This run uses the IHP SG13G2 PDK with a modified .lib file. The gates' delay, capacitance and power values were changed, so the results differ from those of the original IHP SG13G2. The other PDK files (.lef, .gds, wire RC) are unchanged.

$ cat config.mk
export PLATFORM = ihp-sg13g2
export DESIGN_NAME = keypad_digit_collector
export DESIGN_NICKNAME = d
export VERILOG_FILES = /design/src/rtl/keypad_digit_collector_pkg.sv /design/src/rtl/keypad_digit_collector_inactivity_timer.sv /design/src/rtl/keypad_digit_collector.sv
export SDC_FILE = /design/constraint.sdc
export NUM_CORES = 1
export LEC_CHECK = 0
export BUFFER_PORTS_ARGS = -buffer_cell sg13g2_buf_2
export CORE_MARGIN = 20
export CORE_UTILIZATION = 23
export DETAILED_ROUTE_END_ITERATION = 8
export LIB_FILES = /design/modified/sg13g2_stdcell_typ_1p20V_25C.lib
export PLACE_DENSITY_LB_ADDON = 0.15
export SLEW_MARGIN = 20
export SYNTH_ARGS = -nofsm -noshare
export SYNTH_HDL_FRONTEND = slang
export SYNTH_SLANG_ARGS = --single-unit
$ cat constraint.sdc
create_clock -name clk -period 5.8 [get_ports clk]
set_clock_uncertainty 0.15 [all_clocks]
set_input_delay 1.16 -clock clk [delete_from_list [all_inputs] [get_ports clk]]
set_output_delay 1.16 -clock clk [all_outputs]
set_load 0.005 [all_outputs]
$ cat src/rtl/keypad_digit_collector_pkg.sv
`default_nettype none
// ============================================================================
// Module : keypad_digit_collector_pkg
// Brief  : Shared types and sentinels for the keypad entry path: the
//          senhaPac_t packet type, special key codes, packet sentinels and
//          the collector state encoding.
// Rev    : 1.0  initial release
// ============================================================================
package keypad_digit_collector_pkg;

   // Packet length in BCD digits; every consumer of senhaPac_t assumes 20.
   localparam int PAC_DIGITS = 20;
   localparam int PAC_WIDTH  = 4 * PAC_DIGITS;

   typedef logic [PAC_WIDTH-1:0] senhaPac_t;

   localparam logic [3:0] KEY_CONFIRM = 4'hA;   // '*'
   localparam logic [3:0] KEY_CLEAR   = 4'hB;   // '#'

   localparam senhaPac_t PAC_EMPTY = {PAC_DIGITS{4'hF}};
   localparam senhaPac_t PAC_EXIT  = {PAC_DIGITS{4'hB}};
   localparam senhaPac_t PAC_VOID  = {PAC_DIGITS{4'hE}};

   typedef enum logic [1:0] {
      ST_OFF    = 2'd0,
      ST_EMPTY  = 2'd1,
      ST_TYPING = 2'd2,
      ST_SEND   = 2'd3
   } collector_state_t;

   function automatic logic is_digit(input logic [3:0] code);
      return code <= 4'd9;
   endfunction

endpackage
`default_nettype wire

$ cat src/rtl/keypad_digit_collector_inactivity_timer.sv
`default_nettype none
// ============================================================================
// Module : inactivity_timer
// Brief  : Saturating idle counter. Counts cycles while run is high and
//          flags expired once TIMEOUT_CYCLES-1 is reached; holds there
//          until cleared. Shared with the lock auto-relock logic.
// Ports  : clk, rst (sync, active-high)
//          clear   - restart count at zero (wins over run)
//          run     - advance one per cycle
//          expired - count has reached TIMEOUT_CYCLES-1
// Rev    : 1.0  initial release
// ============================================================================
module inactivity_timer #(
   parameter int TIMEOUT_CYCLES = 250_000_000
) (
   input  logic clk,
   input  logic rst,
   input  logic clear,
   input  logic run,
   output logic expired
);

   localparam int CW = (TIMEOUT_CYCLES > 1) ? $clog2(TIMEOUT_CYCLES) : 1;
   localparam logic [CW-1:0] LIMIT = CW'(TIMEOUT_CYCLES - 1);

   logic [CW-1:0] count;

   always_ff @(posedge clk) begin
      if (rst) begin
         count <= '0;
      end else if (clear) begin
         count <= '0;
      end else if (run && (count != LIMIT)) begin
         // Stop at LIMIT so a stalled consumer never sees the count wrap.
         count <= count + CW'(1);
      end
   end

   assign expired = (count == LIMIT);

endmodule
`default_nettype wire

$ cat src/rtl/keypad_digit_collector.sv
`default_nettype none
// ============================================================================
// Module : keypad_digit_collector
// Brief  : Collects debounced keypad events into senhaPac_t packets. Echoes
//          the partial entry live and emits one-cycle packets on confirm,
//          exit and inactivity timeout.
// Ports  : clk, rst (sync, active-high)
//          enable        - collector active; low discards the entry
//          key_valid     - one-cycle pulse per key press
//          key_code      - 0-9 digit, A confirm, B clear/exit, C-F ignored
//          digitos_value - packet / live echo, digit[0] = most recent key
//          digitos_valid - one-cycle packet strobe
//          digit_count   - digits currently buffered
// Rev    : 1.0  initial release
// ============================================================================
module keypad_digit_collector
   import keypad_digit_collector_pkg::*;
#(
   parameter int MAX_DIGITS     = 20,
   parameter int TIMEOUT_CYCLES = 250_000_000
) (
   input  logic                    clk,
   input  logic                    rst,
   input  logic                    enable,
   input  logic                    key_valid,
   input  logic [3:0]              key_code,
   output logic [4*MAX_DIGITS-1:0] digitos_value,
   output logic                    digitos_valid,
   output logic [4:0]              digit_count
);

   collector_state_t        state, state_n;
   logic [4*MAX_DIGITS-1:0] shift_buf, shift_buf_n;
   logic [4:0]              count_n;
   logic [4*MAX_DIGITS-1:0] pkt_n;
   logic                    load_pkt;

   logic key_digit, key_confirm, key_clear, key_accepted;
   logic timer_clear, timer_run, timer_expired;

   assign key_digit    = key_valid && is_digit(key_code);
   assign key_confirm  = key_valid && (key_code == KEY_CONFIRM);
   assign key_clear    = key_valid && (key_code == KEY_CLEAR);
   assign key_accepted = key_digit || key_confirm || key_clear;

   // Holding the timer cleared outside TYPING guarantees it starts from zero
   // on every fresh entry.
   assign timer_run   = (state == ST_TYPING);
   assign timer_clear = (state != ST_TYPING) || key_accepted;

   inactivity_timer #(
      .TIMEOUT_CYCLES (TIMEOUT_CYCLES)
   ) u_timer (
      .clk     (clk),
      .rst     (rst),
      .clear   (timer_clear),
      .run     (timer_run),
      .expired (timer_expired)
   );

   always_comb begin
      state_n     = state;
      shift_buf_n = shift_buf;
      count_n     = digit_count;
      pkt_n       = PAC_EMPTY;
      load_pkt    = 1'b0;

      unique case (state)
         ST_OFF: begin
            shift_buf_n = PAC_EMPTY;
            count_n     = 5'd0;
            state_n     = ST_EMPTY;
         end

         ST_EMPTY: begin
            if (key_digit) begin
               shift_buf_n = {shift_buf[4*MAX_DIGITS-5:0], key_code};
               count_n     = 5'd1;
               state_n     = ST_TYPING;
            end else if (key_confirm) begin
               pkt_n    = PAC_EMPTY;
               load_pkt = 1'b1;
               state_n  = ST_SEND;
            end else if (key_clear) begin
               pkt_n    = PAC_EXIT;
               load_pkt = 1'b1;
               state_n  = ST_SEND;
            end
         end

         ST_TYPING: begin
            // Any accepted key takes priority over a coincident timeout.
            if (key_digit) begin
               if (digit_count < 5'(MAX_DIGITS)) begin
                  shift_buf_n = {shift_buf[4*MAX_DIGITS-5:0], key_code};
                  count_n     = digit_count + 5'd1;
               end
            end else if (key_confirm) begin
               pkt_n       = shift_buf;
               load_pkt    = 1'b1;
               shift_buf_n = PAC_EMPTY;
               state_n     = ST_SEND;
            end else if (key_clear) begin
               shift_buf_n = PAC_EMPTY;
               count_n     = 5'd0;
               state_n     = ST_EMPTY;
            end else if (timer_expired) begin
               pkt_n       = PAC_VOID;
               load_pkt    = 1'b1;
               shift_buf_n = PAC_EMPTY;
               state_n     = ST_SEND;
            end
         end

         ST_SEND: begin
            shift_buf_n = PAC_EMPTY;
            count_n     = 5'd0;
            state_n     = ST_EMPTY;
         end

         default: begin
            state_n = ST_OFF;
         end
      endcase

      // Disable overrides everything, including a packet about to go out.
      if (!enable) begin
         state_n     = ST_OFF;
         shift_buf_n = PAC_EMPTY;
         count_n     = 5'd0;
         load_pkt    = 1'b0;
      end
   end

   always_ff @(posedge clk) begin
      if (rst) begin
         state         <= ST_OFF;
         shift_buf     <= PAC_EMPTY;
         digit_count   <= 5'd0;
         digitos_value <= PAC_EMPTY;
         digitos_valid <= 1'b0;
      end else begin
         state         <= state_n;
         shift_buf     <= shift_buf_n;
         digit_count   <= count_n;
         // The packet occupies the output for the SEND cycle only; otherwise
         // the output mirrors the buffer as the live echo.
         digitos_value <= load_pkt ? pkt_n : shift_buf_n;
         digitos_valid <= load_pkt;
      end
   end

endmodule
`default_nettype wire

$ cat ihp-sg13g2_excerpts/config.mk
# Excerpt of ihp-sg13g2/config.mk
# The design's config.mk overrides what is set with ?=.
export DONT_USE_CELLS += \
sg13g2_lgcp_1 \
sg13g2_sighold \
sg13g2_slgcp_1 \
sg13g2_dfrbp_2
export MIN_ROUTING_LAYER    ?= Metal2
export MAX_ROUTING_LAYER    ?= Metal5
$ cat ihp-sg13g2_excerpts/tech.lef
# Excerpt of ihp-sg13g2/lef/sg13g2_tech.lef
LAYER Metal1
  TYPE ROUTING ;
  DIRECTION HORIZONTAL ;
  PITCH 0.42 ;
  WIDTH 0.16 ;
END Metal1
LAYER Metal2
  TYPE ROUTING ;
  DIRECTION VERTICAL ;
  PITCH 0.48 ;
  WIDTH 0.20 ;
END Metal2
LAYER Metal3
  TYPE ROUTING ;
  DIRECTION HORIZONTAL ;
  PITCH 0.42 ;
  WIDTH 0.20 ;
END Metal3
LAYER Metal4
  TYPE ROUTING ;
  DIRECTION VERTICAL ;
  PITCH 0.48 ;
  WIDTH 0.20 ;
END Metal4
LAYER Metal5
  TYPE ROUTING ;
  DIRECTION HORIZONTAL ;
  PITCH 0.42 ;
  WIDTH 0.20 ;
END Metal5
# Excerpt of ihp-sg13g2/lef/sg13g2_stdcell.lef
SITE CoreSite
  CLASS CORE ;
  SIZE 0.48 BY 3.78 ;
END CoreSite
$ cat ihp-sg13g2_excerpts/setRC.tcl
# Excerpt of ihp-sg13g2/setRC.tcl
# Resistance in kohm and capacitance in pF, per um of wire. Final timing uses extracted values instead.
set_layer_rc -layer Metal2 -resistance 2.53519E-03 -capacitance 1.69121E-04
set_layer_rc -layer Metal3 -resistance 1.54329E-03 -capacitance 1.82832E-04
set_layer_rc -layer Metal4 -resistance 6.31424E-04 -capacitance 1.66454E-04
set_layer_rc -layer Metal5 -resistance 6.84051E-04 -capacitance 8.57431E-05
set_wire_rc -signal -resistance 2.07259E-03 -capacitance 1.73072E-04
set_wire_rc -clock -resistance 2.48603E-03 -capacitance 1.44812E-04
$ cat ihp-sg13g2_excerpts/modified/cells.lib
/* modified .lib: these are not the original PDK's values */
/* An excerpt, not the whole library; the values are the modified ones that the flow read. It holds,
   for a selection of cell families, the type with the most total area after synthesis (run 1). Some
   cells of the worst setup path after synthesis (run 1) are included. Delay tables are given for
   some arcs of that path, cut to the rows and columns near its slews and loads. Further tables are
   examples, with their first few index points only. Everything else is left out. */
/* /design/modified/sg13g2_stdcell_typ_1p20V_25C.lib (modified) */
library (sg13g2_stdcell_typ_1p20V_25C) {
  delay_model : table_lookup;
  capacitive_load_unit (1,pf);
  leakage_power_unit : "1pW";
  time_unit : "1ns";
  voltage_unit : "1V";
  nom_voltage : 1.2;
  power_lut_template (POWER_7x7ds1) {
    variable_1 : input_transition_time;
    variable_2 : total_output_net_capacitance;
  }
  lu_table_template (TIMING_DELAY_7x7ds1) {
    variable_1 : input_net_transition;
    variable_2 : total_output_net_capacitance;
  }
  power_lut_template (passive_POWER_7x1ds1) {
    variable_1 : input_transition_time;
  }
  cell (sg13g2_a21oi_2) {
    area : 14.5152;
    pin (Y) {
      direction : "output";
      function : "!((A1*A2)+B1)";
      max_capacitance : 0.6;
      timing () {
        related_pin : "A2";
        timing_sense : negative_unate;
        timing_type : combinational;
        cell_fall (TIMING_DELAY_7x7ds1) {
          index_1 ("0.0186, 0.0966");
          index_2 ("0.001, 0.0468");
          values ( \
            "0.0777849, 0.263437", \
            "0.131218, 0.334846" \
          );
        }
      }
    }
    pin (A1) {
      direction : "input";
      capacitance : 0.00418539;
    }
    pin (A2) {
      direction : "input";
      capacitance : 0.0043778;
    }
    pin (B1) {
      direction : "input";
      capacitance : 0.00406088;
    }
  }
  cell (sg13g2_a22oi_1) {
    area : 10.8486;
    cell_leakage_power : 156.917;
    pin (Y) {
      direction : "output";
      function : "!((A1*A2)+(B1*B2))";
      max_capacitance : 0.3;
      internal_power () {
        related_pin : "B2";
        rise_power (POWER_7x7ds1) {
          index_1 ("0.0186, 0.0966");
          index_2 ("0.001, 0.0234, 0.039");
          values ( \
            "0.00439447, 0.00480943, 0.0047894", \
            "0.00394477, 0.00442544, 0.00452804" \
          );
        }
      }
    }
    pin (A1) {
      direction : "input";
      capacitance : 0.0022346;
    }
    pin (A2) {
      direction : "input";
      capacitance : 0.0022289;
    }
    pin (B1) {
      direction : "input";
      capacitance : 0.00218727;
    }
    pin (B2) {
      direction : "input";
      capacitance : 0.00217108;
    }
  }
  cell (sg13g2_and2_1) {
    area : 9.072;
    cell_leakage_power : 123.849;
    pin (X) {
      direction : "output";
      function : "(A*B)";
      max_capacitance : 0.3;
      timing () {
        related_pin : "B";
        timing_sense : positive_unate;
        timing_type : combinational;
        cell_rise (TIMING_DELAY_7x7ds1) {
          index_1 ("0.0186, 0.0966, 0.174");
          index_2 ("0.001, 0.0234");
          values ( \
            "0.109131, 0.215149", \
            "0.156744, 0.263978", \
            "0.189204, 0.298283" \
          );
        }
      }
    }
    pin (A) {
      direction : "input";
      capacitance : 0.00221203;
    }
    pin (B) {
      direction : "input";
      capacitance : 0.00220642;
    }
  }
  cell (sg13g2_buf_1) {
    area : 7.2576;
    cell_leakage_power : 84.9441;
    pin (X) {
      direction : "output";
      function : "A";
      max_capacitance : 0.3;
      timing () {
        related_pin : "A";
        timing_sense : positive_unate;
        timing_type : combinational;
        cell_rise (TIMING_DELAY_7x7ds1) {
          index_1 ("0.174, 0.3294");
          index_2 ("0.001, 0.0234, 0.039");
          values ( \
            "0.14219, 0.233967, 0.29365", \
            "0.182084, 0.277704, 0.337275" \
          );
        }
      }
    }
    pin (A) {
      direction : "input";
      capacitance : 0.00192388;
    }
  }
  cell (sg13g2_buf_2) {
    area : 9.072;
    pin (X) {
      direction : "output";
      function : "A";
      max_capacitance : 0.6;
      timing () {
        related_pin : "A";
        timing_sense : positive_unate;
        timing_type : combinational;
        cell_fall (TIMING_DELAY_7x7ds1) {
          index_1 ("0.0186, 0.0966");
          index_2 ("0.001, 0.0468");
          values ( \
            "0.0836353, 0.167918", \
            "0.13334, 0.219404" \
          );
        }
      }
    }
    pin (A) {
      direction : "input";
      capacitance : 0.00222637;
    }
  }
  cell (sg13g2_dfrbpq_1) {
    area : 48.9888;
    cell_leakage_power : 377.782;
    pin (Q) {
      direction : "output";
      function : "IQ";
      max_capacitance : 0.3;
      timing () {
        related_pin : "CLK";
        timing_sense : non_unate;
        timing_type : rising_edge;
        cell_rise (TIMING_DELAY_7x7ds1) {
          index_1 ("0.0186, 0.0966");
          index_2 ("0.001, 0.0234, 0.039");
          values ( \
            "0.29074, 0.412094, 0.492662", \
            "0.360622, 0.483046, 0.563829" \
          );
        }
      }
    }
    pin (CLK) {
      direction : "input";
      capacitance : 0.00252041;
      internal_power () {
        rise_power (passive_POWER_7x1ds1) {
          index_1 ("0.0186, 0.0966");
          values ( \
            "0.0187796, 0.0181228" \
          );
        }
      }
    }
    pin (D) {
      direction : "input";
      capacitance : 0.00129185;
    }
    pin (RESET_B) {
      direction : "input";
      capacitance : 0.00462886;
    }
    ff (IQ,IQN) {
      clear : "RESET_B'";
      clocked_on : "CLK";
      next_state : "D";
    }
  }
  cell (sg13g2_inv_1) {
    area : 5.4432;
    cell_leakage_power : 51.6626;
    pin (Y) {
      direction : "output";
      function : "!(A)";
      max_capacitance : 0.3;
      timing () {
        related_pin : "A";
        timing_sense : negative_unate;
        timing_type : combinational;
        cell_rise (TIMING_DELAY_7x7ds1) {
          index_1 ("0.0186, 0.0966, 0.174");
          index_2 ("0.001, 0.0234, 0.039");
          values ( \
            "0.0388673, 0.160455, 0.242179", \
            "0.0752851, 0.240746, 0.325726", \
            "0.0934781, 0.304347, 0.399238" \
          );
        }
      }
    }
    pin (A) {
      direction : "input";
      capacitance : 0.00260938;
    }
  }
  cell (sg13g2_mux2_1) {
    area : 18.144;
    cell_leakage_power : 268.51;
    pin (X) {
      direction : "output";
      function : "(!S*A0)+(S*A1)";
      max_capacitance : 0.3;
      timing () {
        related_pin : "A0";
        timing_sense : positive_unate;
        timing_type : combinational;
        cell_rise (TIMING_DELAY_7x7ds1) {
          index_1 ("0.0186, 0.0966");
          index_2 ("0.001, 0.0234");
          values ( \
            "0.118977, 0.225328", \
            "0.172459, 0.279311" \
          );
        }
      }
    }
    pin (A0) {
      direction : "input";
      capacitance : 0.00300299;
    }
    pin (A1) {
      direction : "input";
      capacitance : 0.00311538;
    }
    pin (S) {
      direction : "input";
      capacitance : 0.00545433;
    }
  }
  cell (sg13g2_nand2_1) {
    area : 7.2576;
    cell_leakage_power : 63.3716;
    pin (Y) {
      direction : "output";
      function : "!(A*B)";
      max_capacitance : 0.3;
      timing () {
        related_pin : "A";
        timing_sense : negative_unate;
        timing_type : combinational;
        cell_rise (TIMING_DELAY_7x7ds1) {
          index_1 ("0.0186, 0.0966, 0.174");
          index_2 ("0.001, 0.0234");
          values ( \
            "0.0254442, 0.0972835", \
            "0.0489503, 0.145055", \
            "0.0606808, 0.182905" \
          );
        }
      }
      internal_power () {
        related_pin : "B";
        rise_power (POWER_7x7ds1) {
          index_1 ("0.0186, 0.0966");
          index_2 ("0.001, 0.0234");
          values ( \
            "0.00253196, 0.00272346", \
            "0.00233394, 0.00254677" \
          );
        }
      }
    }
    pin (A) {
      direction : "input";
      capacitance : 0.00314566;
    }
    pin (B) {
      direction : "input";
      capacitance : 0.00324615;
    }
  }
  cell (sg13g2_nor2_1) {
    area : 7.2576;
    cell_leakage_power : 97.8497;
    pin (Y) {
      direction : "output";
      function : "!(A+B)";
      max_capacitance : 0.3;
    }
    pin (A) {
      direction : "input";
      capacitance : 0.00243254;
    }
    pin (B) {
      direction : "input";
      capacitance : 0.00233525;
    }
  }
  cell (sg13g2_nor2b_2) {
    area : 12.7008;
    pin (Y) {
      direction : "output";
      function : "!(A+!B_N)";
      max_capacitance : 0.6;
      timing () {
        related_pin : "B_N";
        timing_sense : positive_unate;
        timing_type : combinational;
        cell_fall (TIMING_DELAY_7x7ds1) {
          index_1 ("0.0186, 0.0966");
          index_2 ("0.001, 0.0468, 0.078");
          values ( \
            "0.105775, 0.195963, 0.250518", \
            "0.161328, 0.253102, 0.307759" \
          );
        }
      }
    }
    pin (A) {
      direction : "input";
      capacitance : 0.00453732;
    }
    pin (B_N) {
      direction : "input";
      capacitance : 0.00214438;
    }
  }
  cell (sg13g2_o21ai_1) {
    area : 9.072;
    cell_leakage_power : 197.558;
    pin (Y) {
      direction : "output";
      function : "!((A1+A2)*B1)";
      max_capacitance : 0.3;
      timing () {
        related_pin : "A1";
        timing_sense : negative_unate;
        timing_type : combinational;
        cell_rise (TIMING_DELAY_7x7ds1) {
          index_1 ("0.0186, 0.0966");
          index_2 ("0.001, 0.0234");
          values ( \
            "0.0915729, 0.306369", \
            "0.130627, 0.350764" \
          );
        }
      }
    }
    pin (A1) {
      direction : "input";
      capacitance : 0.00266352;
    }
    pin (A2) {
      direction : "input";
      capacitance : 0.00263907;
    }
    pin (B1) {
      direction : "input";
      capacitance : 0.00253561;
    }
  }
  cell (sg13g2_or2_1) {
    area : 9.072;
    pin (X) {
      direction : "output";
      function : "(A+B)";
      max_capacitance : 0.3;
      timing () {
        related_pin : "B";
        timing_sense : positive_unate;
        timing_type : combinational;
        cell_fall (TIMING_DELAY_7x7ds1) {
          index_1 ("0.0186, 0.0966, 0.174");
          index_2 ("0.001, 0.0234, 0.039");
          values ( \
            "0.0868765, 0.152303, 0.188518", \
            "0.119157, 0.185457, 0.222", \
            "0.142051, 0.209882, 0.24666" \
          );
        }
      }
    }
    pin (A) {
      direction : "input";
      capacitance : 0.00202437;
    }
    pin (B) {
      direction : "input";
      capacitance : 0.00188364;
    }
  }
  cell (sg13g2_or4_1) {
    area : 14.5152;
    cell_leakage_power : 131.556;
    pin (X) {
      direction : "output";
      function : "(A+B+C+D)";
      max_capacitance : 0.3;
    }
    pin (A) {
      direction : "input";
      capacitance : 0.00212204;
    }
    pin (B) {
      direction : "input";
      capacitance : 0.00204766;
    }
    pin (C) {
      direction : "input";
      capacitance : 0.0020208;
    }
    pin (D) {
      direction : "input";
      capacitance : 0.00195348;
    }
  }
  cell (sg13g2_tiehi) {
    area : 7.2576;
    cell_leakage_power : 61.5501;
    pin (L_HI) {
      direction : "output";
      function : "1";
    }
  }
  cell (sg13g2_xor2_1) {
    area : 14.5152;
    cell_leakage_power : 158.943;
    pin (X) {
      direction : "output";
      function : "(A^B)";
      max_capacitance : 0.3;
      timing () {
        related_pin : "A";
        timing_sense : non_unate;
        timing_type : combinational;
        cell_rise (TIMING_DELAY_7x7ds1) {
          index_1 ("0.0186, 0.0966, 0.174");
          index_2 ("0.001, 0.0234, 0.039");
          values ( \
            "0.0651861, 0.21164, 0.311947", \
            "0.096947, 0.248381, 0.349014", \
            "0.116384, 0.279309, 0.380784" \
          );
        }
      }
    }
    pin (A) {
      direction : "input";
      capacitance : 0.00540055;
    }
    pin (B) {
      direction : "input";
      capacitance : 0.00482747;
    }
  }
}
The following results are with the modified .lib, not the original.
# Word-level counts from Yosys, hierarchy flattened
# Index checks and enable logic that the tools add are counted.
[word_totals]
regBits = 196
in_bits = 8
elab_cells = 79
[classes]
add_sub_neg = 2
order_cmp = 2
n_eq_ne = 15
n_mux = 40
bitwise_logic = 1
reduce_logical = 13
[ops]
columns = ["operator", "count"]
rows = [
  ["80-bit two-way mux", 10],
  ["80-bit one-hot mux with 3 select lines", 1],
  ["79-bit two-way mux", 3],
  ["80-bit one-hot mux with 2 select lines", 1],
  ["77-bit two-way mux", 2],
  ["28-bit by 1-bit adder with 28-bit output (second input constant)", 1],
  ["28-bit equality test (second input constant)", 1],
  ["28-bit != test (second input constant)", 1],
  ["5-bit two-way mux", 5],
  ["5-bit one-hot mux with 3 select lines", 1],
  ["2-bit two-way mux", 7],
  ["3-bit != test (second input constant)", 3],
  ["4-bit equality test (second input constant)", 2],
  ["1-bit two-way mux", 8],
  ["4-bit != test (second input constant)", 2],
  ["2-bit != test (second input constant)", 3],
  ["2-bit one-hot mux with 3 select lines", 1],
  ["2-bit OR reduction", 3],
  ["5-bit by 1-bit adder with 5-bit output (second input constant)", 1],
  ["5-bit less-than comparator (second input constant)", 1],
  ["2-bit equality test (second input constant)", 2],
  ["4-bit less-or-equal comparator (second input constant)", 1],
  ["1-bit logical AND", 4],
  ["4-bit AND reduction", 1],
  ["6 further kinds", 8],
]

# Depth between registers and ports, before layout
# Gate-level depths: netlist (run 1).
[depth]
word_depth = 8
depth_mapped = 10

# Modules after synthesis
# From an unflattened synthesis (run 1), not the netlist that was laid out.
[hier_totals]
cells_unflattened = 1124
hier_area_um2 = 18600.9
[modules_own_cells]
columns = ["mod", "n_inst", "cells_per_inst", "area_each_um2"]
rows = [
  ["keypad_digit_collector", 1, 951, 15732.3],
  ["inactivity_timer", 1, 173, 2868.6],
]

# Worst setup path before layout (run 1)
# Ideal clock, no wire load.
[synth_timing]
kind = "in2reg"
start = "in key_valid"
end = "reg digitos_value[37]"
setup_ns = 0.236
arrival_time_ns = 2.788
path_slack_ns = 2.626
path_stages = 10
cell_sequence = "buf_2 nor2b_2 a221oi_1 buf_1 and2_1 a21oi_2 or2_1 buf_4 buf_8 a21o_1"
[synth_via]
elab_chain_len = 7
word_cells_on_any_way = 24
classes_between = "mux: 21; reduce/logical: 3"
[synth_rtl]
columns = ["element", "line", "source"]
rows = [
  ["start: declaration", "keypad_digit_collector.sv:25", "input logic key_valid,"],
  ["1-bit logical AND", "keypad_digit_collector.sv:43", "assign key_clear = key_valid && (key_code == KEY_CLEAR);"],
  ["80-bit two-way mux, or another cell as far along", "keypad_digit_collector.sv:103", "end else if (key_clear) begin"],
  ["80-bit two-way mux, or another cell as far along", "keypad_digit_collector.sv:98", "end else if (key_confirm) begin"],
  ["80-bit two-way mux, or another cell as far along", "keypad_digit_collector.sv:93", "if (key_digit) begin"],
  ["80-bit one-hot mux with 3 select lines or 1-bit one-hot mux with 2 select lines (tied branches)", "keypad_digit_collector.sv:68", "unique case (state)"],
  ["80-bit two-way mux or 1-bit two-way mux (tied branches)", "keypad_digit_collector.sv:127", "if (!enable) begin"],
  ["80-bit two-way mux *", "keypad_digit_collector.sv:148", "digitos_value <= load_pkt ? pkt_n : shift_buf_n;"],
  ["end signal: assignment", "keypad_digit_collector.sv:148", ""],
  ["end: declaration", "keypad_digit_collector.sv:27", "output logic [4*MAX_DIGITS-1:0] digitos_value,"],
]
# Every way passes the cells marked *; elsewhere a longest branch is shown, timed or not.
# A chain may end at the register's enable or synchronous reset.

# Final worst setup path (run 1)
[layout_timing]
start = "in key_code[2]"
end = "reg digitos_value[43]"
[layout_via]
elab_chain_len = 8
word_cells_on_any_way = 27
classes_between = "order compare: 1; eq/ne: 2; mux: 21; reduce/logical: 3"
[layout_rtl]
columns = ["element", "line", "source"]
rows = [
  ["start: declaration", "keypad_digit_collector.sv:26", "input logic [3:0] key_code,"],
  ["4-bit equality test", "keypad_digit_collector.sv:43", ""],
  ["1-bit logical AND", "keypad_digit_collector.sv:43", ""],
  ["80-bit two-way mux, or another cell as far along", "keypad_digit_collector.sv:103", ""],
  ["80-bit two-way mux, or another cell as far along", "keypad_digit_collector.sv:98", ""],
  ["80-bit two-way mux, or another cell as far along", "keypad_digit_collector.sv:93", ""],
  ["80-bit one-hot mux with 3 select lines or 1-bit one-hot mux with 2 select lines (tied branches)", "keypad_digit_collector.sv:68", ""],
  ["80-bit two-way mux or 1-bit two-way mux (tied branches)", "keypad_digit_collector.sv:127", ""],
  ["80-bit two-way mux *", "keypad_digit_collector.sv:148", ""],
]
# Marked as above.

# Cells and area after synthesis (run 1), for the excerpt's cell types
[synth_cells_by_type]
columns = ["lib_cell", "count", "area_um2"]
rows = [
  ["dfrbpq_1", 196, 9601.8],
  ["a22oi_1", 103, 1117.4],
  ["nand2_1", 95, 689.5],
  ["nor2_1", 64, 464.5],
  ["o21ai_1", 48, 435.5],
  ["buf_1", 56, 406.4],
  ["inv_1", 49, 266.7],
  ["xor2_1", 15, 217.7],
  ["buf_2", 20, 181.4],
  ["or4_1", 6, 87.1],
  ["and2_1", 6, 54.4],
  ["a21oi_2", 3, 43.5],
  ["mux2_1", 1, 18.1],
  ["or2_1", 2, 18.1],
  ["nor2b_2", 1, 12.7],
  ["tiehi", 1, 7.3],
  ["other types (18)", 232, 2678.1],
  ["all cells", 898, 16300.3],
]

# Slew, load and delay along the worst setup path after synthesis (run 1)
# Ideal clock, no wire load.
[synth_path_start]
kind = "in2reg"
input_arrival_ns = 1.1600
[synth_arcs]
columns = ["lib_cell", "arc", "edges", "in_slew_ns", "output_load_pF", "arc_delay_ns", "t_out_ns"]
rows = [
  ["buf_2", "A to X", "fall to fall", 0.0000, 0.0226, 0.1113, 1.2713],
  ["nor2b_2", "B_N to Y", "fall to fall", 0.0638, 0.0136, 0.1631, 1.4344],
  ["a221oi_1", "B2 to Y", "fall to rise", 0.0599, 0.0020, 0.2505, 1.6849],
  ["buf_1", "A to X", "rise to rise", 0.1838, 0.0155, 0.2042, 1.8892],
  ["and2_1", "B to X", "rise to rise", 0.1036, 0.0044, 0.1762, 2.0654],
  ["a21oi_2", "A2 to Y", "rise to fall", 0.0535, 0.0131, 0.1529, 2.2183],
  ["or2_1", "B to X", "fall to fall", 0.1312, 0.0030, 0.1354, 2.3537],
  ["buf_4", "A to X", "fall to fall", 0.0311, 0.0243, 0.1159, 2.4696],
  ["buf_8", "A to X", "fall to fall", 0.0462, 0.0204, 0.1138, 2.5834],
  ["a21o_1", "A2 to X", "fall to fall", 0.0331, 0.0013, 0.2048, 2.7882],
]
[synth_path_end]
arrival_time_ns = 2.7882
required_ns = 5.4144
path_slack_ns = 2.6263

The following results are with the modified .lib, not the original.
==> metrics.csv, run 1 <==
metric,value,unit
outcome,"complete, but fails checks",
violations,fanout limit,
slew_headroom,0.712,
clockBufferDepth,3,
avgViaCountPerCell,5.80,
min_period,3970,ps
grt-ovfl-total,0,
die_h,306,um
root_buffer,buf_8,
hpwl,26100,um
start_util,0.235,
cp-start-kind,input pin,
drv_fanout,1,
syn_inst,898,
post-cts-setup-buffer-count,0,
dp.cells,1184,
wl_per_cell,28.4,um
synth.avg_cell_area,18.2,um2
finalWirelength,35100,um
fin_ws,1830,ps
drt_iter0_markers,399,
fp.dieW,306,um
final_area,19900,um2
setup_viol,0,
dieArea,93800,um2
numClockSinks,196,
yosys_warnings,1,
clock_latency,520,ps
fmax,0.252,GHz
cts_tree,built,
drtPass1Iterations,4,
ys_seq_area_frac,0.589,
period_share,0.685,
path_class,input pin to flip-flop,
antenna_cells,0,
rows,69,
grt_max_degree,17,
hold_path.class,flip-flop to flip-flop,
synth_compound_area_frac,0.193,
synthMuxAreaShare,0.00111,
nets,1243,
rsz0062_at_grt,no,
place_congestion,0.479,
cp.arrival,4090,ps
layout-drive-gt1-share,0.124,
taps,0,
fin_cells,1237,
grt_pass1_vias,7664,
drv_slew,0,
crit_fanout,8,
drcViolationCount,0,
cts_resized,0,
synth_area,16300,um2
track_usage,0.0501,
dpl_worst_slack,1320,ps
hold_viol,0,
yosys.area_share.simple,0.127,
worstMarginPinSlew,722,ps
cts_made_buffers,49,
fillers,4706,
placed_cell_area,18400,um2
htree_levels,5,
p_leak,3310,nW
ys_types,34,
total_power,4.87,mW
grt_first_pass_wirelength,54300,um
p_per_area,245,nW/um2
drv_cap,0,
clk_pin_slew_worst_paths,40,ps
core,69400,um2
setup_tns,0,ps
vdd_drop_max,6.45,mV
ios,94,
ant_nets,0,
ys_ff_latch,196,
synth-xor-area-share,0.0232,
antenna_found_initial,0,
io_buffers,93,
syn2layout_area_growth,22.1,%
cp_data_required_time,5910,ps
end_kind,flip-flop,
num_vias,7179,
postCtsHoldBufs,0,
synth_comb_area_leader,compound AO/OA/AOI/OAI gates,
==> report_power, final <==
part           total [mW]  switching, mW  internal (mW)
clock                1.75          0.393           1.35
sequential           2.99         0.0217           2.97
combinational       0.138         0.0716         0.0661
total                4.87          0.487           4.38
==> synthesized netlist by cell type <==
| cell | instances | area [um2] |
|---|---|---|
| or4_1 | 6 | 87.1 |
| nand4_1 | 14 | 152 |
| a22oi_1 | 103 | 1120 |
| xnor2_1 | 11 | 160 |
| mux2_1 | 1 | 18.1 |
| or3_1 | 5 | 63.5 |
| xor2_1 | 15 | 218 |
| nor2_1 | 64 | 464 |
| tiehi | 1 | 7.26 |
| a21o_1 | 25 | 318 |
| a21oi_1 | 76 | 689 |
| o21ai_1 | 48 | 435 |
| nor2b_1 | 6 | 54.4 |
| and2_1 | 6 | 54.4 |
| nor2_2 | 1 | 10.9 |
| nor3_1 | 6 | 54.4 |
| nor2b_2 | 1 | 12.7 |
| nor4_2 | 3 | 65.3 |
| a21oi_2 | 3 | 43.5 |
| nand2_1 | 95 | 689 |
| buf_8 | 3 | 70.8 |
| buf_1 | 56 | 406 |
| buf_2 | 20 | 181 |
| a221oi_1 | 37 | 537 |
| nand2b_1 | 7 | 63.5 |
| inv_1 | 49 | 267 |
| nor4_1 | 3 | 32.7 |
| nand2_2 | 1 | 10.9 |
| or2_1 | 2 | 18.1 |
| dfrbpq_1 | 196 | 9600 |
| and4_1 | 3 | 43.5 |
| buf_4 | 11 | 160 |
| nand3_1 | 17 | 154 |
| nand3b_1 | 3 | 38.1 |
==> worst paths after layout <==
check | startpoint | slack (ps) | cells after the start | to
setup / recovery | key_code[2] | 1830 | 10 | digitos_value[43]$_SDFF_PP1_
hold / removal | u_timer.count[7]$_SDFFE_PP0P_ | 420 | 2 | u_timer.count[7]$_SDFFE_PP0P_
setup reg to reg | u_timer.count[1]$_SDFFE_PP0P_ | 1920 | 8 | digitos_value[8]$_SDFF_PP1_
hold reg to reg | u_timer.count[7]$_SDFFE_PP0P_ | 420 | 2 | u_timer.count[7]$_SDFFE_PP0P_
==> routing by layer <==
metal	vias to the layer above	wire (um)	track usage
Metal1	3830	-	-
Metal2	3270	18400	0.119
Metal3	79	16200	0.0834
Metal4	0	491	0.00142
Metal5	-	0	0
==> worst max-delay path: stages <==
cell	delay [ps]
buf_2	120
o21ai_1	400
a221oi_1	600
and2_1	280
a21oi_2	310
buf_1	300
buf_1	260
buf_1	250
a21oi_1	110
a21o_1	290
==> area by class of cell <==
| class | instances | area (um2) | share of cell area |
|---|---|---|---|
| Multi-Input combinational cell | 562 | 5610 | 0.282 |
| Sequential cell | 196 | 9600 | 0.482 |
| Timing Repair Buffer | 181 | 1490 | 0.0746 |
| Inverter | 49 | 267 | 0.0134 |
| Clock buffer | 49 | 1500 | 0.0755 |
| Tie cell | 196 | 1420 | 0.0714 |
| Clock inverter | 4 | 21.8 | 0.00109 |
==> cell usage in the layout (no fill, tap or decap) <==
cell,netlist,layout
a21oi_1,76,76
nand3b_1,3,3
nor2_1,64,64
a22oi_1,103,103
or3_1,5,5
buf_8,3,33
nor2b_1,6,6
xor2_1,15,15
or4_1,6,6
nand3_1,17,17
buf_2,20,95
nor2_2,1,1
nor2b_2,1,1
nand2b_1,7,7
nand2_2,1,1
nor4_1,3,3
tiehi,1,196
buf_1,56,86
a221oi_1,37,37
nand2_1,95,95
and2_1,6,6
nor3_1,6,6
mux2_1,1,1
inv_1,49,53
nand4_1,14,14
a21oi_2,3,3
a21o_1,25,25
nor4_2,3,3
and4_1,3,3
or2_1,2,2
o21ai_1,48,48
dfrbpq_1,196,196
buf_16,0,16
xnor2_1,11,11
==> cells by family after synthesis <==
group | count (synthesis)
other cells | 1
simple gates | 243
buf+inv | 139
mux | 1
xor+xnor | 26
flops | 196
compound gates | 292
==> sequential cells by signal, summed over array words and instances, names as in the netlist <==
signal,count
digit_count,5
state,2
digitos_valid,1
digitos_value,80
shift_buf,80
u_timer.count,28
==> metrics by stage <==
| stage | util | hold WS [ps] |
|---|---|---|
| final | 0.287 | 417 |
| after global routing | 0.287 | 444 |
| after CTS | 0.287 | 416 |
| after detailed placement | 0.265 | 395 |
| after global placement | 0.265 | 384 |
| after floorplan | - | 364 |
(Power assumes the default switching activity.)
==> run 2, diff against run 1 <==
Clock period 5.8 ns to 3.5 ns, I/O delays scaled along.
The following results are with the modified .lib, not the original.
==> metrics.csv, run 2 (same netlist as run 1, synthesis figures left out) <==
metric,value,unit,change
outcome,"complete, but fails checks",,unchanged
violations,fanout limit,,unchanged
syn2layout_area_growth,24.5,%,was 22.1%
reg_top3,"digitos_value: 80 flops, shift_buf: 80 flops, u_timer.count: 28 flops",,unchanged
antenna_found_initial,0,,unchanged
drt_iter0_markers,390,,was 399
regArea,9600,um2,unchanged
antenna_cells,0,,unchanged
drv_cap,0,,unchanged
num_vias,7345,,"was 7,179"
avgViaCountPerCell,5.70,,was 5.80
place_congestion,0.479,,about the same
power_switching_share,0.0987,,was 0.0999
postCtsHoldBufs,0,,unchanged
rows,69,,unchanged
path_class,flip-flop to flip-flop,,was input pin to flip-flop
layout-drive-gt1-share,0.127,,was 0.124
cp-start-kind,flip-flop,,was input pin
track_usage,0.0503,,was 0.0501
period_share,0.869,,
wl_per_cell,27.5,um,was 28.4 um
p_leak,3280,nW,was 3310 nW
fmax,0.329,GHz,
crit_buf_inv,2,,was 4
mostFrequentLayoutCells,"196 x dfrbpq_1, 196 x tiehi, 127 x buf_1, 105 x buf_2, 103 x a22oi_1",,"was 196 x dfrbpq_1, 196 x tiehi, 103 x a22oi_1, 95 x nand2_1, 95 x buf_2"
fp.dieW,306,um,unchanged
net-switching-power,0.797,mW,was 0.487 mW
io_buffers,93,,unchanged
metal4WireLength,850,um,was 491 um
root_buffer,buf_8,,unchanged
grt_max_degree,17,,unchanged
cts_resized,0,,unchanged
clockBufferDepth,3,,unchanged
numClockSinks,196,,unchanged
cp_data_required_time,3500,ps,was 5910 ps
htree_levels,5,,unchanged
die_h,306,um,unchanged
clock_latency,520,ps,about the same
path_cells,"or4_1, nor4_1, and2_1, a21oi_2, buf_1, buf_1, a221oi_1",,"was buf_2, o21ai_1, a221oi_1, and2_1, a21oi_2, buf_1, buf_1, buf_1, a21oi_1, a21o_1"
taps,0,,unchanged
grt_pass1_vias,7836,,"was 7,664"
final_area,20300,um2,"was 19,900 um2"
grt_first_pass_wirelength,54400,um,"was 54,300 um"
finalWirelength,35400,um,"was 35,100 um"
rsz0062_at_grt,no,,unchanged
p_comb_frac,0.029,,was 0.028
slew_headroom,0.753,,was 0.712
multi_input_area,5610,um2,unchanged
start_util,0.235,,unchanged
drv_slew,0,,unchanged
min_period,3040,ps,
wl_metal2,18500,um,"was 18,400 um"
cp.arrival,3040,ps,was 4090 ps
r2r_setup_slack,460,ps,was 1920 ps
hold_viol,0,,unchanged
pwr-share-clk,0.356,,was 0.358
path_delay_family,simple AND/OR/NAND/NOR gates,,was compound AO/OA/AOI/OAI gates
setup_viol,0,,unchanged
drv_fanout,1,,unchanged
cts_made_buffers,49,,unchanged
ant_nets,0,,unchanged
drtPass1Iterations,4,,unchanged
clk_pin_slew_worst_paths,40,ps,about the same
p_per_area,398,nW/um2,was 245 nW/um2
setup_tns,0,ps,unchanged
post-cts-setup-buffer-count,0,,unchanged
end_kind,flip-flop,,unchanged
intPower,7.27,mW,was 4.38 mW
ios,94,,unchanged
hpwl,27100,um,"was 26,100 um"
hold_path.class,flip-flop to flip-flop,,unchanged
drcViolationCount,0,,unchanged
nets,1294,,"was 1,243"
crit_top_cell,buf_1,,unchanged
slowest_stage,dfrbpq_1,,was a221oi_1
dieArea,93800,um2,unchanged
worstMarginPinSlew,620,ps,was 722 ps
cts_tree,built,,unchanged
slowest_delay,420,ps,was 600 ps
fillers,4708,,"was 4,706"
core,69400,um2,unchanged
seqPwrFrac,0.614,,was 0.613
placed_cell_area,18800,um2,"was 18,400 um2"
grt-ovfl-total,0,,unchanged
crit_fanout,8,,unchanged
vdd_drop_max,16.1,mV,was 6.45 mV
routed-wl-metal3,16100,um,"was 16,200 um"
run 2: cell count changes in the layout (fill, tap and decap cells not counted):
cell   previous run  this run
buf_1            86       127
buf_2            95       105
run 2: metal layers:
layer | track usage | vias up | part of all wire
Metal1 | - | 3927 | -
Metal2 | 0.123 | 3311 | 0.52
Metal3 | 0.0823 | 107 | 0.45
Metal4 | 0 | 0 | 0.024
Metal5 | 0 | - | 0
run 2: path summary, 6_finish.rpt:
kind / from / to / depth (start not counted)
max: u_timer.count[10]$_SDFFE_PP0P_ / digitos_value[12]$_SDFF_PP1_ / 7
min: u_timer.count[17]$_SDFFE_PP0P_ / u_timer.count[17]$_SDFFE_PP0P_ / 2
max reg2reg: u_timer.count[10]$_SDFFE_PP0P_ / digitos_value[12]$_SDFF_PP1_ / 7
min reg2reg: u_timer.count[17]$_SDFFE_PP0P_ / u_timer.count[17]$_SDFFE_PP0P_ / 2
run 2: layout make-up:
type / instances / share of cell area
multi-input combinational: 562 / 0.276
inverter: 49 / 0.0131
clock inverter: 4 / 0.00107
clock buffer: 49 / 0.0741
sequential: 196 / 0.473
timing repair buffer: 232 / 0.0923
tie: 196 / 0.0701
run 2: worst register-to-register path: cells and delay by family, from the launching register on:
kind	cells	stage delay, ps
AOI/OAI and AO/OA	2	610
buffers and inverters	2	550
DFF	1	420
and+or+nand+nor	3	940
run 2: power groups by stage:
stage / combinational (mW) / clock (mW) / sequential [mW]
after floorplan: 0.156 / 0 / 4.99
after global placement: 0.239 / 0 / 5.01
after detailed placement: 0.238 / 0 / 5.01
after CTS: 0.239 / 2.94 / 4.96
after global routing: 0.269 / 3.05 / 4.96
final: 0.237 / 2.88 / 4.96
run 2: metrics by stage:
stage	instances	utilization	hold WS (ps)	worst slack (ps)	total power, mW
2_1_floorplan	1093	-	364	786	5.15
5_1_grt	1288	0.293	461	99.9	8.28
3_3_place_gp	1235	0.271	397	133	5.25
3_5_place_dp	1235	0.271	399	60.9	5.25
6_report	1288	0.293	417	460	8.07
4_1_cts	1288	0.293	424	398	8.14
==> run 3, diff against run 2 <==
Settings changed: ABC_AREA set to 1, CTS_CLUSTER_SIZE set to 8.
The following results are with the modified .lib, not the original.
==> metrics.csv, run 3 <==
metric,value,unit,change
outcome,"complete, but fails checks",,unchanged
violations,fanout limit,,unchanged
syn2layout_area_growth,25.9,%,was 24.5%
dp.cells,1599,,"was 1,235"
die_h,324,um,was 306 um
grt_max_degree,17,,unchanged
drt_iter0_markers,273,,was 390
crit_fanout,8,,unchanged
seqPwrFrac,0.527,,was 0.614
core,79400,um2,"was 69,400 um2"
synth_top_area_frac,0.518,,was 0.589
yosysMostFrequentCell,nand2_1,,was dfrbpq_1
rsz0062_at_grt,no,,unchanged
postCtsHoldBufs,0,,unchanged
rows,74,,was 69
period_share,0.857,,was 0.869
ff2ff_path_depth,13,,was 7
drv_cap,0,,unchanged
ios,94,,unchanged
grt-ovfl-total,0,,unchanged
drtPass1Iterations,4,,unchanged
cts_tree,built,,unchanged
grt_pass1_vias,9438,,"was 7,836"
r2r_end,digitos_value[26]$_SDFF_PP1_,,was digitos_value[12]$_SDFF_PP1_
cp_data_required_time,3520,ps,was 3500 ps
cp-start-kind,flip-flop,,unchanged
p_leak,3720,nW,was 3280 nW
hpwl,34200,um,"was 27,100 um"
pwr-share-clk,0.439,,was 0.356
synthFlopType,dfrbpq_1,,unchanged
clockBufferDepth,3,,unchanged
taps,0,,unchanged
hold_slack,424,ps,was 417 ps
setup_tns,0,ps,unchanged
fin_ws,499,ps,was 460 ps
numClockSinks,196,,unchanged
dpl_worst_slack,182,ps,was 60.9 ps
whs_endpoint,u_timer.count[26]$_SDFFE_PP0P_,,was u_timer.count[17]$_SDFFE_PP0P_
drv_fanout,1,,unchanged
fin_cells,1652,,"was 1,288"
mostFrequentLayoutCells,"420 x nand2_1, 196 x dfrbpq_1, 196 x tiehi, 134 x buf_1, 131 x nand3_1",,"was 196 x dfrbpq_1, 196 x tiehi, 127 x buf_1, 105 x buf_2, 103 x a22oi_1"
avgViaCountPerCell,5.32,,was 5.70
ys_top_cells_by_area,"dfrbpq_1 52%, nand2_1 16%, nand3_1 6.4%",,"was dfrbpq_1 59%, a22oi_1 6.9%, a21oi_1 4.2%"
grt.busiest_layer,Metal2,,unchanged
drv_slew,0,,unchanged
metal2_usage,0.134,,was 0.123
cts_made_buffers,49,,unchanged
track_usage,0.0561,,was 0.0503
hold_path.class,flip-flop to flip-flop,,unchanged
fp.dieW,324,um,was 306 um
ys_types,31,,was 34
synth.avg_cell_area,14.9,um2,was 18.2 um2
drcViolationCount,0,,unchanged
grt_first_pass_wirelength,66900,um,"was 54,400 um"
grt_util_metal4,0,,unchanged
synth_common_cells,"420 x nand2_1, 196 x dfrbpq_1, 131 x nand3_1",,"was 196 x dfrbpq_1, 103 x a22oi_1, 95 x nand2_1"
power_switching_share,0.103,,was 0.0987
path_class,flip-flop to flip-flop,,unchanged
antenna_cells,0,,unchanged
min_from,u_timer.count[26]$_SDFFE_PP0P_,,was u_timer.count[17]$_SDFFE_PP0P_
yosys_warnings,1,,unchanged
reg_top3,"digitos_value: 80 flops, shift_buf: 80 flops, u_timer.count: 28 flops",,unchanged
worstReg2RegStart,state[1]$_SDFFE_PP0P_,,was u_timer.count[10]$_SDFFE_PP0P_
synth_largest_area_cell,dfrbpq_1,,unchanged
wl_per_cell,26.7,um,was 27.5 um
io_buffers,93,,unchanged
synth_area,18500,um2,"was 16,300 um2"
p_per_area,399,nW/um2,was 398 nW/um2
start_util,0.234,,was 0.235
whs_path_depth,2,,unchanged
cts_resized,0,,unchanged
worstMarginPinSlew,434,ps,was 620 ps
setup_viol,0,,unchanged
post-cts-setup-buffer-count,0,,unchanged
htree_levels,5,,unchanged
hold_viol,0,,unchanged
clk_pin_slew_worst_paths,30,ps,was 40 ps
fmax,0.333,GHz,was 0.329 GHz
place_congestion,0.470,,was 0.479
num_vias,8789,,"was 7,345"
ant_nets,0,,unchanged
nets,1658,,"was 1,294"
dieArea,105000,um2,"was 93,800 um2"
cp.arrival,3020,ps,was 3040 ps
vdd_drop_max,12.6,mV,was 16.1 mV
layout_commonest_cell,nand2_1,,
end_kind,flip-flop,,unchanged
ys_ff_latch,196,,unchanged
clock_latency,410,ps,was 520 ps
antenna_found_initial,2,,was 0
slew_headroom,0.827,,was 0.753
syn_inst,1243,,was 898
min_period,3000,ps,was 3040 ps
metal3_usage,0.0936,,was 0.0823
net-switching-power,0.960,mW,was 0.797 mW
layout-drive-gt1-share,0.116,,was 0.127
p_comb_frac,0.034,,was 0.029
r2r_setup_slack,500,ps,was 460 ps
finalWirelength,44100,um,"was 35,400 um"
ys_seq_area_frac,0.518,,was 0.589
root_buffer,buf_16,,was buf_8
intPower,8.35,mW,was 7.27 mW
## run 3: critical path, cell delays in order, from the launching register on
cell,delay [ps]
dfrbpq_1,410
inv_4,90
nor2_2,290
inv_4,190
nor2_2,200
a21oi_1,260
nand2_1,160
buf_2,240
buf_2,210
buf_1,240
nand2_1,100
nand3b_1,90
nand2_1,70
nand3_1,50
## run 3: cell type report
| type | instances | area [um2] |
|---|---|---|
| Clock buffer | 49 | 2220 |
| Clock inverter | 4 | 21.8 |
| Fill cell | 5464 | 56000 |
| Inverter | 69 | 403 |
| Multi-Input combinational cell | 883 | 7610 |
| Sequential cell | 196 | 9600 |
| Tie cell | 196 | 1420 |
| Timing Repair Buffer | 255 | 2070 |
## run 3: cell families (layout without fill, tap and decap cells)
group | count (synthesis) | count (layout) | synth area share
other | 1 | 196 | 0.000391
AOI/OAI and AO/OA | 52 | 52 | 0.0257
and+or+nand+nor | 829 | 829 | 0.383
xor gates and xnor gates | 2 | 2 | 0.00157
buffers and inverters | 163 | 377 | 0.0713
DFF | 196 | 196 | 0.518
## run 3: worst max-delay path by stage
| stage | cells past startpoint | startpoint | endpoint |
|---|---|---|---|
| final | 13 | state[1]$_SDFFE_PP0P_ | digitos_value[26]$_SDFF_PP1_ |
| after global routing | 11 | state[1]$_SDFFE_PP0P_ | digitos_value[30]$_SDFF_PP1_ |
| after CTS | 13 | state[1]$_SDFFE_PP0P_ | digitos_value[26]$_SDFF_PP1_ |
| after detailed placement | 13 | key_code[2] | digitos_value[41]$_SDFF_PP1_ |
| after global placement | 13 | key_code[2] | digitos_value[41]$_SDFF_PP1_ |
| after floorplan | 14 | key_code[2] | digitos_value[23]$_SDFF_PP1_ |
## run 3: power by group through the flow
stage	clock network [mW]	registers, mW	logic [mW]
final	4.09	4.91	0.315
after global routing	4.24	4.91	0.357
after CTS	4.15	4.91	0.319
after floorplan	0	4.94	0.210
after detailed placement	0	4.95	0.318
after global placement	0	4.95	0.319
## run 3: through the flow
stage / utilization / area [um2] / power (mW)
final: 0.294 / 23300 / 9.31
after global routing: 0.294 / 23300 / 9.51
after CTS: 0.294 / 23300 / 9.38
after detailed placement: 0.266 / 21100 / 5.27
after global placement: 0.266 / 21100 / 5.27
after floorplan: - / 20000 / 5.15
## run 3: routing by layer
metal | part of all wire | up-vias | routed length (um)
Metal5 | 0 | - | 0
Metal1 | - | 4782 | -
Metal2 | 0.54 | 3907 | 23600
Metal3 | 0.45 | 100 | 20000
Metal4 | 0.011 | 0 | 507
